[config.mk]
export PLATFORM = ihp-sg13g2
export DESIGN_NAME = pipe_ctrl_hazard_flat
export DESIGN_NICKNAME = d
export VERILOG_FILES = /design/src/rtl/pipe_ctrl_hazard_if.sv /design/src/rtl/pipe_ctrl_hazard.sv /design/src/flat_wrapper.sv
export SDC_FILE = /design/constraint.sdc
export NUM_CORES = 1
export LEC_CHECK = 0
export BUFFER_PORTS_ARGS = -buffer_cell sg13g2_buf_2
export CORE_MARGIN = 22
export CORE_UTILIZATION = 40
export DETAILED_ROUTE_END_ITERATION = 8
export GPL_ROUTABILITY_DRIVEN = 0
export PLACE_DENSITY = 0.67
export SLEW_MARGIN = 40
export SYNTH_ARGS = -nofsm -noshare
export SYNTH_HDL_FRONTEND = slang
export SYNTH_SLANG_ARGS = --single-unit
export TNS_END_PERCENT = 20
[constraint.sdc]
create_clock -name clk -period 2.97 [get_ports clk]
set_clock_uncertainty 0.2 [all_clocks]
set_input_delay 0.1485 -clock clk [delete_from_list [all_inputs] [get_ports clk]]
set_output_delay 0.1485 -clock clk [all_outputs]
set_load 0.01 [all_outputs]
[src/rtl/pipe_ctrl_hazard_if.sv]
// pipe_ctrl_hazard_if
//   Bundles the decoder-side inputs and pipeline-control outputs of
//   pipe_ctrl_hazard. clk and rst_n stay plain ports on the module.
//   master : decoder/datapath side (drives decoder bundles, ID regs, zero flag)
//   slave  : the hazard/control block
//   Signals:
//     ex_in/m_in/wb_in      decoder EX/M/WB control bundles
//     id_rs/id_rt/id_rd     register specifiers of the instruction in ID
//     alu_zero_mem          ALU zero flag held in EX/MEM
//     ex_ctrl/mem_ctrl/wb_ctrl/wb_dst  pipeline control register contents
//     pc_write/ifid_write/ifid_flush/pc_src  front-end steering
//     fwd_a/fwd_b           ALU operand forwarding selects
//     stall_cnt/flush_cnt   saturating debug event counters
interface pipe_ctrl_hazard_if #(
    parameter int REG_W = 5,
    parameter int CNT_W = 16
);
    logic [2:0]       ex_in;
    logic [2:0]       m_in;
    logic [1:0]       wb_in;
    logic [REG_W-1:0] id_rs;
    logic [REG_W-1:0] id_rt;
    logic [REG_W-1:0] id_rd;
    logic             alu_zero_mem;

    logic [2:0]       ex_ctrl;
    logic [2:0]       mem_ctrl;
    logic [1:0]       wb_ctrl;
    logic [REG_W-1:0] wb_dst;
    logic             pc_write;
    logic             ifid_write;
    logic             ifid_flush;
    logic             pc_src;
    logic [1:0]       fwd_a;
    logic [1:0]       fwd_b;
    logic [CNT_W-1:0] stall_cnt;
    logic [CNT_W-1:0] flush_cnt;

    modport master (
        output ex_in, m_in, wb_in, id_rs, id_rt, id_rd, alu_zero_mem,
        input  ex_ctrl, mem_ctrl, wb_ctrl, wb_dst, pc_write, ifid_write,
               ifid_flush, pc_src, fwd_a, fwd_b, stall_cnt, flush_cnt
    );

    modport slave (
        input  ex_in, m_in, wb_in, id_rs, id_rt, id_rd, alu_zero_mem,
        output ex_ctrl, mem_ctrl, wb_ctrl, wb_dst, pc_write, ifid_write,
               ifid_flush, pc_src, fwd_a, fwd_b, stall_cnt, flush_cnt
    );
endinterface

[src/rtl/pipe_ctrl_hazard.sv]
// pipe_ctrl_hazard
//   Carries decoder control bundles through the ID/EX, EX/MEM and MEM/WB
//   control registers, inserts a bubble on a load-use hazard, squashes on a
//   taken branch, drives EX-stage forwarding selects and keeps saturating
//   stall/flush event counters.
//   Ports:
//     clk    rising-edge clock
//     rst_n  asynchronous active-low reset
//     bus    pipe_ctrl_hazard_if.slave (see interface header for signals)
module pipe_ctrl_hazard #(
    parameter int REG_W = 5,
    parameter int CNT_W = 16
) (
    input  logic              clk,
    input  logic              rst_n,
    pipe_ctrl_hazard_if.slave bus
);

    // ID/EX
    logic [2:0]       idex_ex_q, idex_ex_d;
    logic [2:0]       idex_m_q, idex_m_d;
    logic [1:0]       idex_wb_q, idex_wb_d;
    logic [REG_W-1:0] idex_rs_q, idex_rt_q, idex_rd_q;
    // EX/MEM
    logic [2:0]       exmem_m_q, exmem_m_d;
    logic [1:0]       exmem_wb_q, exmem_wb_d;
    logic [REG_W-1:0] exmem_dst_q;
    // MEM/WB
    logic [1:0]       memwb_wb_q;
    logic [REG_W-1:0] memwb_dst_q;
    // counters
    logic [CNT_W-1:0] stall_cnt_q, stall_cnt_d;
    logic [CNT_W-1:0] flush_cnt_q, flush_cnt_d;

    logic flush;
    logic stall;

    always_comb begin
        flush = exmem_m_q[2] & bus.alu_zero_mem;
        stall = idex_m_q[1] & (idex_rt_q != '0) &
                ((idex_rt_q == bus.id_rs) | (idex_rt_q == bus.id_rt));

        idex_ex_d  = bus.ex_in;
        idex_m_d   = bus.m_in;
        idex_wb_d  = bus.wb_in;
        exmem_m_d  = idex_m_q;
        exmem_wb_d = idex_wb_q;

        // Bubble into ID/EX on either event; a flush additionally kills the
        // instruction currently in EX so it never reaches MEM.
        if (flush || stall) begin
            idex_ex_d = '0;
            idex_m_d  = '0;
            idex_wb_d = '0;
        end
        if (flush) begin
            exmem_m_d  = '0;
            exmem_wb_d = '0;
        end

        stall_cnt_d = stall_cnt_q;
        if (stall && !flush && !(&stall_cnt_q))
            stall_cnt_d = stall_cnt_q + 1'b1;

        flush_cnt_d = flush_cnt_q;
        if (flush && !(&flush_cnt_q))
            flush_cnt_d = flush_cnt_q + 1'b1;
    end

    // Register-specifier fields, EX/MEM destination and the whole MEM/WB
    // stage advance unconditionally; only the control bundles differ
    // between the flush, stall and normal cases.
    always_ff @(posedge clk or negedge rst_n) begin
        if (!rst_n) begin
            idex_ex_q   <= '0;
            idex_m_q    <= '0;
            idex_wb_q   <= '0;
            idex_rs_q   <= '0;
            idex_rt_q   <= '0;
            idex_rd_q   <= '0;
            exmem_m_q   <= '0;
            exmem_wb_q  <= '0;
            exmem_dst_q <= '0;
            memwb_wb_q  <= '0;
            memwb_dst_q <= '0;
            stall_cnt_q <= '0;
            flush_cnt_q <= '0;
        end else begin
            idex_ex_q   <= idex_ex_d;
            idex_m_q    <= idex_m_d;
            idex_wb_q   <= idex_wb_d;
            idex_rs_q   <= bus.id_rs;
            idex_rt_q   <= bus.id_rt;
            idex_rd_q   <= bus.id_rd;
            exmem_m_q   <= exmem_m_d;
            exmem_wb_q  <= exmem_wb_d;
            exmem_dst_q <= idex_ex_q[2] ? idex_rd_q : idex_rt_q;
            memwb_wb_q  <= exmem_wb_q;
            memwb_dst_q <= exmem_dst_q;
            stall_cnt_q <= stall_cnt_d;
            flush_cnt_q <= flush_cnt_d;
        end
    end

    // Forwarding: EX/MEM result is newer, so it wins over MEM/WB.
    always_comb begin
        bus.fwd_a = 2'b00;
        if (exmem_wb_q[1] && exmem_dst_q != '0 && exmem_dst_q == idex_rs_q)
            bus.fwd_a = 2'b10;
        else if (memwb_wb_q[1] && memwb_dst_q != '0 && memwb_dst_q == idex_rs_q)
            bus.fwd_a = 2'b01;

        bus.fwd_b = 2'b00;
        if (exmem_wb_q[1] && exmem_dst_q != '0 && exmem_dst_q == idex_rt_q)
            bus.fwd_b = 2'b10;
        else if (memwb_wb_q[1] && memwb_dst_q != '0 && memwb_dst_q == idex_rt_q)
            bus.fwd_b = 2'b01;
    end

    assign bus.ex_ctrl    = idex_ex_q;
    assign bus.mem_ctrl   = exmem_m_q;
    assign bus.wb_ctrl    = memwb_wb_q;
    assign bus.wb_dst     = memwb_dst_q;
    assign bus.pc_src     = flush;
    assign bus.ifid_flush = flush;
    assign bus.pc_write   = ~stall | flush;
    assign bus.ifid_write = ~stall | flush;
    assign bus.stall_cnt  = stall_cnt_q;
    assign bus.flush_cnt  = flush_cnt_q;

endmodule

[src/flat_wrapper.sv]
// flat-port wrapper written by rule: the top's interface ports become plain ports
module pipe_ctrl_hazard_flat 
#(
    parameter int REG_W = 5,
    parameter int CNT_W = 16
)
  (clk, rst_n, bus_ex_in, bus_m_in, bus_wb_in, bus_id_rs, bus_id_rt, bus_id_rd, bus_alu_zero_mem, bus_ex_ctrl, bus_mem_ctrl, bus_wb_ctrl, bus_wb_dst, bus_pc_write, bus_ifid_write, bus_ifid_flush, bus_pc_src, bus_fwd_a, bus_fwd_b, bus_stall_cnt, bus_flush_cnt);
  pipe_ctrl_hazard_if #(.REG_W(REG_W), .CNT_W(CNT_W)) bus_i ();
  input  logic clk;
  input  logic rst_n;
  input wire logic [$bits(bus_i.ex_in)-1:0] bus_ex_in;
  input wire logic [$bits(bus_i.m_in)-1:0] bus_m_in;
  input wire logic [$bits(bus_i.wb_in)-1:0] bus_wb_in;
  input wire logic [$bits(bus_i.id_rs)-1:0] bus_id_rs;
  input wire logic [$bits(bus_i.id_rt)-1:0] bus_id_rt;
  input wire logic [$bits(bus_i.id_rd)-1:0] bus_id_rd;
  input wire logic [$bits(bus_i.alu_zero_mem)-1:0] bus_alu_zero_mem;
  output wire logic [$bits(bus_i.ex_ctrl)-1:0] bus_ex_ctrl;
  output wire logic [$bits(bus_i.mem_ctrl)-1:0] bus_mem_ctrl;
  output wire logic [$bits(bus_i.wb_ctrl)-1:0] bus_wb_ctrl;
  output wire logic [$bits(bus_i.wb_dst)-1:0] bus_wb_dst;
  output wire logic [$bits(bus_i.pc_write)-1:0] bus_pc_write;
  output wire logic [$bits(bus_i.ifid_write)-1:0] bus_ifid_write;
  output wire logic [$bits(bus_i.ifid_flush)-1:0] bus_ifid_flush;
  output wire logic [$bits(bus_i.pc_src)-1:0] bus_pc_src;
  output wire logic [$bits(bus_i.fwd_a)-1:0] bus_fwd_a;
  output wire logic [$bits(bus_i.fwd_b)-1:0] bus_fwd_b;
  output wire logic [$bits(bus_i.stall_cnt)-1:0] bus_stall_cnt;
  output wire logic [$bits(bus_i.flush_cnt)-1:0] bus_flush_cnt;
  assign bus_i.ex_in = bus_ex_in;
  assign bus_i.m_in = bus_m_in;
  assign bus_i.wb_in = bus_wb_in;
  assign bus_i.id_rs = bus_id_rs;
  assign bus_i.id_rt = bus_id_rt;
  assign bus_i.id_rd = bus_id_rd;
  assign bus_i.alu_zero_mem = bus_alu_zero_mem;
  assign bus_ex_ctrl = bus_i.ex_ctrl;
  assign bus_mem_ctrl = bus_i.mem_ctrl;
  assign bus_wb_ctrl = bus_i.wb_ctrl;
  assign bus_wb_dst = bus_i.wb_dst;
  assign bus_pc_write = bus_i.pc_write;
  assign bus_ifid_write = bus_i.ifid_write;
  assign bus_ifid_flush = bus_i.ifid_flush;
  assign bus_pc_src = bus_i.pc_src;
  assign bus_fwd_a = bus_i.fwd_a;
  assign bus_fwd_b = bus_i.fwd_b;
  assign bus_stall_cnt = bus_i.stall_cnt;
  assign bus_flush_cnt = bus_i.flush_cnt;
  pipe_ctrl_hazard #(.REG_W(REG_W), .CNT_W(CNT_W)) u_core (.clk(clk), .rst_n(rst_n), .bus(bus_i));
endmodule
; ---- After elaboration in Yosys (flattened, before gate mapping)
; Cells that the tools add are included.
[word_totals]
out_inout_bits = 53
regBits = 72
word_cells = 55
in_bits = 26
[op_classes]
eq_ne = 6
n_bitwise = 6
reduce_logical = 18
n_mux = 10
add_sub_neg = 2
[ops]
columns = cell, n
row1 = $add A16 B1 Y16 const B, 2
row2 = $reduce_and A16 Y1, 2
row3 = $eq A5 B5 Y1, 6
row4 = $reduce_bool A5 Y1, 3
row5 = $logic_and A1 B1 Y1, 9
row6 = $mux W3, 3
row7 = $mux W2, 4
row8 = $mux W5, 1
row9 = $and A1 B1 Y1, 3
row10 = $logic_not A1 Y1, 3
row11 = $mux W1, 2
row12 = $or A1 B1 Y1, 2
row13 = $logic_or A1 B1 Y1, 1
row14 = $not A1 Y1, 1

; ---- Longest topological paths before layout
; Gate-level depths: netlist of the first run.
[logic_depth]
depth_word = 5
ltp_mapped = 8
ltp_nobuf = 6

; ---- Worst setup path before layout of the first run
; No wires, ideal clock.
[synth_timing]
path_type = reg2reg
from = register u_core.stall_cnt_q[2], in the netlist u_core.bus.stall_cnt[2]
to = register u_core.stall_cnt_q[13], in the netlist u_core.bus.stall_cnt[13]
path_stages_with_launch = 6
required_time_ns = 2.648
n_path_buf = 0
period_less_slack_ns = 1.400
setup_ns = 0.122
setup_slack_ns = 1.570
arrival_time_ns = 1.078
cell_sequence = dfrbpq_1 and4_1 and4_2 nand4_1 nor3_1 mux2_1
[synth_via]
elab_chain_cells = 3
elab_cells_between_ends = 4
cone_classes = add/sub (1) / reduce/logical (3)
[synth_rtl]
columns = item, line
row1 = "start, declared", pipe_ctrl_hazard.sv:32  ; logic [CNT_W-1:0] stall_cnt_q, stall_cnt_d;
row2 = "start signal, assigned", pipe_ctrl_hazard.sv:100  ; stall_cnt_q <= stall_cnt_d;
row3 = branches (longest 3 deep; another with $add A16 B1 Y16), n/a
; Several ways; the timed one is not identified.
; A chain may end at the register's enable or synchronous reset.

; ---- Worst setup path in the final report of the first run
[layout_timing]
from = input port bus_alu_zero_mem
to = output port bus_pc_write
[layout_via]
elab_chain_cells = 2
[layout_rtl]
columns = item, line
row1 = "start, declared", flat_wrapper.sv:17  ; input wire logic [$bits(bus_i.alu_zero_mem)-1:0] bus_alu_zero_mem;
row2 = $and A1 B1 Y1, pipe_ctrl_hazard.sv:39  ; flush = exmem_m_q[2] & bus.alu_zero_mem;
row3 = $or A1 B1 Y1, pipe_ctrl_hazard.sv:126  ; assign bus.pc_write = ~stall | flush;
row4 = "end, declared", flat_wrapper.sv:22  ; output wire logic [$bits(bus_i.pc_write)-1:0] bus_pc_write;
; No other way between the ends.

==> results of run 1 <==
-- cell usage in the layout, fill, tap and decap left out --
| master | instances |
|---|---|
| and2_1 | 7 |
| nand4_1 | 9 |
| or2_1 | 2 |
| buf_1 | 13 |
| nor2b_1 | 1 |
| nand2b_1 | 4 |
| buf_4 | 1 |
| a21o_1 | 2 |
| o21ai_1 | 8 |
| inv_1 | 28 |
| nor4_2 | 3 |
| mux2_1 | 8 |
| nor2_1 | 18 |
| nor4_1 | 8 |
| a22oi_1 | 2 |
| and4_1 | 5 |
| xnor2_1 | 18 |
| inv_2 | 1 |
| nand2_2 | 1 |
| nor3_1 | 13 |
| nand2_1 | 12 |
| and4_2 | 1 |
| a21oi_1 | 5 |
| or4_1 | 4 |
| a21oi_2 | 1 |
| nand3_1 | 9 |
| buf_8 | 16 |
| dfrbpq_1 | 72 |
| buf_2 | 78 |
| nor3_2 | 1 |
| xor2_1 | 33 |
| dlygate4sd3_1 | 26 |
| and3_1 | 1 |
-- path summary, 6_finish.rpt --
check	slack, ns	cells past startpoint	endpoint	start
setup / recovery	1.08	9	bus_pc_write	bus_alu_zero_mem
hold / removal	0.02	0	u_core.bus.wb_ctrl[1]	u_core.exmem_wb_q[1]
setup reg to reg	1.26	7	u_core.bus.stall_cnt[10]	u_core.idex_rt_q[2]
hold reg to reg	0.02	0	u_core.bus.wb_ctrl[1]	u_core.exmem_wb_q[1]
max in group asynchronous	1.67	5	u_core.bus.wb_dst[2]	rst_n
min in group asynchronous	0.19	2	u_core.bus.stall_cnt[8]	rst_n
-- power by group --
group,internal [mW],switching (mW)
logic,0.123,0.108
registers,1.41,0.0673
clock network,0.413,0.262
total,1.95,0.437
-- cells in the mapped netlist, drive strengths merged --
cell	number
nand2b	4
a22oi	2
nand3	9
a21oi	6
a21o	2
and2	7
mux2	8
nor3	14
xor2	33
dfrbpq	72
buf	9
and4	6
inv	21
nor2b	1
o21ai	8
nand2	13
nor4	11
or4	4
and3	1
nand4	9
xnor2	18
nor2	18
or2	2
-- metal layers --
layer / part of all wire / global-route usage
Metal5: 0.0019 / 0
Metal4: 0.0043 / 0
Metal3: 0.44 / 0.0907
Metal2: 0.55 / 0.141
-- stage by stage --
stage | worst slack (ns) | std cells | util
floorplan | 1.57 | 278 | -
global placement | 1.35 | 360 | 0.462
detailed placement | 1.29 | 360 | 0.462
CTS | 1.07 | 411 | 0.523
global route | 0.963 | 411 | 0.523
finish | 1.08 | 411 | 0.523
-- area by class of cell --
type,count,area [µm²]
clock buffers,17,392
fillers,772,6710
clock inverters,8,43.5
repair buffers,117,1230
inverters,21,116
flip-flops and latches,72,3530
multi-input cells,176,2050
-- state kept, by name (all words and copies together), names as in the netlist --
name                  flops
u_core.exmem_dst_q        5
u_core.bus.mem_ctrl       3
u_core.idex_rt_q          5
u_core.idex_rd_q          5
u_core.exmem_wb_q         2
u_core.idex_wb_q          2
u_core.idex_m_q           3
u_core.bus.wb_dst         5
u_core.bus.stall_cnt     16
u_core.bus.flush_cnt     16
u_core.bus.ex_ctrl        3
u_core.idex_rs_q          5
u_core.bus.wb_ctrl        2
-- cell families (layout without fill, tap and decap cells) --
kind of cell              after synthesis  after routing  share of synthesized area
DFF                                    72             72                      0.607
muxes                                   8              8                     0.0250
and+or+nand+nor                        99             99                      0.169
xor gates and xnor gates               51             51                      0.127
AOI/OAI and AO/OA                      18             18                     0.0309
buffers and inverters                  30            163                     0.0403
==> results.json, run 1 <==
{
  "crit_path_start_kind": "input port",
  "ios": 79,
  "wl_per_cell_um": 26.5,
  "path_class": "input port to primary output",
  "clkSlewWorstSetupHoldPaths_ns": 0.03,
  "worstMarginPinSlew_ns": 0.393,
  "clock_latency_ns": 0.33,
  "syn_area_per_cell_um2": 20.9,
  "cp_data_required_time_ns": 2.62,
  "cts_tree": "done",
  "dieWidth_um": 164,
  "cp_slowest_cell": "dlygate4sd3_1",
  "metal4_wirelength_um": 47,
  "drtPass1Iterations": 4,
  "dpl-instance-area_um2": 6490,
  "synth_cell_types": 31,
  "wl_metal3_um": 4800,
  "synthesis.instances": 278,
  "drt-total-wl_um": 10900,
  "rows": 31,
  "max-vdd-ir-drop_mv": 2.96,
  "num_antenna_cells": 0,
  "first_iter_violations": 95,
  "numCtsBuffers": 17,
  "grt_max_degree": 17,
  "post-cts-setup-buffers": 0,
  "synth_top_area_cell": "dfrbpq_1",
  "fin_crit_sh": 0.636,
  "finalSetupViolations": 0,
  "power_density_nw_per_um2": 325,
  "synth_sequential_area_ratio": 0.607,
  "post-route-min-period_ns": 1.89,
  "cp.arrival_ns": 1.54,
  "path_common_cell": "buf_2",
  "start_util": 0.413,
  "clockBufferDepth": 2,
  "viasPerCell": 5.55,
  "status": "finished with violations",
  "areaGrowthSynthToFinish_pct": 26.6,
  "violations": "max-fanout violations",
  "ys.warnings.count": 1,
  "holdBufCountCts": 26,
  "final_area_um2": 7350,
  "final_max_slew_viol_count": 0,
  "fp.dieArea_um2": 27100,
  "slew_headroom": 0.843,
  "end_kind": "primary output",
  "grt_overflow": 0,
  "clock.fmax_mhz": 530,
  "grt_antenna_before_repair": 0,
  "synth_nets": 304,
  "hold_violations": 0,
  "worst-path-buf-inv": 5,
  "syn_area_um2": 5810,
  "grt_usage": 0.0564,
  "drive_gt1_frac": 0.251,
  "dieHeight_um": 164,
  "yosys_register_bits": 72,
  "ctsHtreeMaxLevel": 4,
  "setup_tns_ns": 0,
  "hold_slack_ns": 0.0209,
  "core-area_um2": 14100,
  "netlist.area_leader.share": 0.607,
  "grt_pass1_vias": 2482,
  "cts_resized": 0,
  "drc": 0,
  "dpl.hpwl_um": 8410,
  "tap_cells": 0,
  "rsz0062_at_grt": "false",
  "hold_class": "flip-flop to flip-flop",
  "ant_nets": 0,
  "cts-root-buf": "buf_4",
  "clock_sinks": 72,
  "grt_pass1_wl_um": 16500,
  "leakagePower_nw": 469,
  "drv_fanout": 1,
  "slowest_delay_ns": 0.34,
  "crit_path_cell_trace": "dlygate4sd3_1, buf_2, nand2_2, inv_2, nor3_1, a22oi_1, buf_1, nand2b_1, buf_2",
  "nets": 431,
  "maxCapViolations": 0,
  "vias": 2279,
  "wl_metal2_um": 6030,
  "crit_fanout": 8,
  "yosys-top-cells-area": "dfrbpq_1 (61%), xor2_1 (8.2%), xnor2_1 (4.5%), mux2_1 (2.5%), nor2_1 (2.2%)",
  "power.total_mw": 2.39,
  "cp_top_family": "buffers and inverters",
  "port_buffers": 78
}
No activity file was read; power rests on OpenSTA's default activity.
==> inputs of run 2 (changes only) <==
PLACE_DENSITY = 0.7   (was 0.67)
clock period = 1.7 ns   (was 2.97 ns; I/O delays follow)
==> results.json, run 2 (synthesized netlist as in run 1, its figures left out) <==
{
  "status": "finished with violations",
  "violations": "max-fanout violations",
  "rows": 31,
  "grt_util_metal2": 0.143,
  "tap_cells": 0,
  "metal4_wirelength_um": 172,
  "viasPerCell": 5.49,
  "clock_sinks": 72,
  "max-vdd-ir-drop_mv": 6.29,
  "hold_slack_ns": 0.0145,
  "worstMarginPinSlew_ns": 0.376,
  "wl_metal2_um": 5990,
  "drive_gt1_frac": 0.264,
  "post-route-min-period_ns": 1.58,
  "crit_path_start_kind": "flip-flop",
  "fin_cells": 417,
  "leakagePower_nw": 468,
  "fillCellCount": 758,
  "placedCellCount": 364,
  "cts-root-buf": "buf_4",
  "setup_tns_ns": 0,
  "post-cts-setup-buffers": 0,
  "cp_data_required_time_ns": 1.41,
  "postLayoutCoreUtil": 0.528,
  "dieWidth_um": 164,
  "crit_fanout": 7,
  "dpl.hpwl_um": 8330,
  "fin_crit_sh": 0.928,
  "ctsHtreeMaxLevel": 4,
  "fp.dieArea_um2": 27100,
  "grt_overflow": 0,
  "slew_headroom": 0.850,
  "final_max_slew_viol_count": 0,
  "clock.fmax_mhz": 634,
  "top_usage_layer": "Metal2",
  "clkSlewWorstSetupHoldPaths_ns": 0.03,
  "final_cell_mix": "buf_2 (80), dfrbpq_1 (67), xor2_1 (33), inv_1 (28), dlygate4sd3_1 (28)",
  "wl_per_cell_um": 26.1,
  "num_antenna_cells": 0,
  "numCtsBuffers": 17,
  "clock_latency_ns": 0.33,
  "grt_antenna_before_repair": 0,
  "clockBufferDepth": 2,
  "maxCapViolations": 0,
  "end_kind": "primary output",
  "seq_area_um2": 3540,
  "start_util": 0.413,
  "hold_class": "flip-flop to flip-flop",
  "ios": 79,
  "metal3_usage": 0.0883,
  "grt_usage": 0.0563,
  "path_class": "flip-flop to primary output",
  "drt-total-wl_um": 10900,
  "layout_commonest_cell": "buf_2",
  "ant_nets": 0,
  "cts_tree": "done",
  "drc": 0,
  "grt_max_degree": 17,
  "multi_input_area_um2": 2050,
  "hold_violations": 0,
  "power_density_nw_per_um2": 561,
  "drv_fanout": 1,
  "wl_metal3_um": 4700,
  "grt_pass1_wl_um": 16600,
  "core-area_um2": 14100,
  "drtPass1Iterations": 4,
  "port_buffers": 78,
  "use_metal4": 0,
  "rsz0062_at_grt": "false",
  "cp.arrival_ns": 1.29,
  "dieHeight_um": 164,
  "finalSetupViolations": 0,
  "areaGrowthSynthToFinish_pct": 27.9,
  "first_iter_violations": 118,
  "vias": 2291,
  "grt_pass1_vias": 2462,
  "nets": 437
}
run 2: changes by cell type in the layout (fill, tap and decap cells not counted), sizes merged:
cell	previous run	this run
dlygate4sd3	26	28
buf	108	112
run 2: path summary, 6_finish.rpt:
check / start / end / slack, ns / cells past startpoint
max: u_core.idex_rt_q[2] / bus_pc_write / 0.12 / 6
min: u_core.exmem_wb_q[1] / u_core.bus.wb_ctrl[1] / 0.01 / 0
min in group asynchronous: rst_n / u_core.bus.stall_cnt[9] / 0.16 / 2
max in group asynchronous: rst_n / u_core.bus.flush_cnt[14] / 0.68 / 4
max reg2reg: u_core.bus.stall_cnt[2] / u_core.bus.stall_cnt[13] / 0.22 / 5
min reg2reg: u_core.exmem_wb_q[1] / u_core.bus.wb_ctrl[1] / 0.01 / 0
run 2: routing by layer:
metal   vias to the layer above  part of all wire
Metal5                        -                 0
Metal1                     1274                 -
Metal3                       24              0.43
Metal4                        0             0.016
Metal2                      993              0.55
run 2: through the flow:
| step | area, µm² | total power, mW | worst slack [ns] |
|---|---|---|---|
| after floorplan | 5810 | 2.77 | 0.300 |
| after global placement | 6520 | 2.97 | 0.241 |
| after detailed placement | 6520 | 2.98 | 0.206 |
| after CTS | 7380 | 4.20 | 0.0169 |
| after global routing | 7430 | 4.31 | 0.0179 |
| final | 7430 | 4.17 | 0.122 |
run 2: final cells by class:
type	instances	area share
clock buffers	17	0.0528
clock inverters	8	0.00586
inverters	21	0.0156
flip-flops and latches	72	0.476
repair buffers	123	0.174
multi-input cells	176	0.276
run 2: what timing repair did:
| item | 4_1_cts | 5_1_grt |
|---|---|---|
| hold buffers | 26 | 2 |
| hold endpoints to repair | 39 | 2 |
| endpoints found under the setup margin | 0 | 3 |
| gates resized for setup | 0 | 6 |
run 2: report_power, final:
part           switching, mW  internal [mW]
registers              0.113           2.47
clock network          0.449          0.722
logic                  0.191          0.220
total                  0.752           3.42
run 2: worst max-delay path, stage by stage, from the launching register on:
cell	delay [ns]
dfrbpq_2	0.23
xor2_1	0.12
nor3_1	0.16
a22oi_1	0.11
buf_2	0.13
nand2b_1	0.11
buf_2	0.11
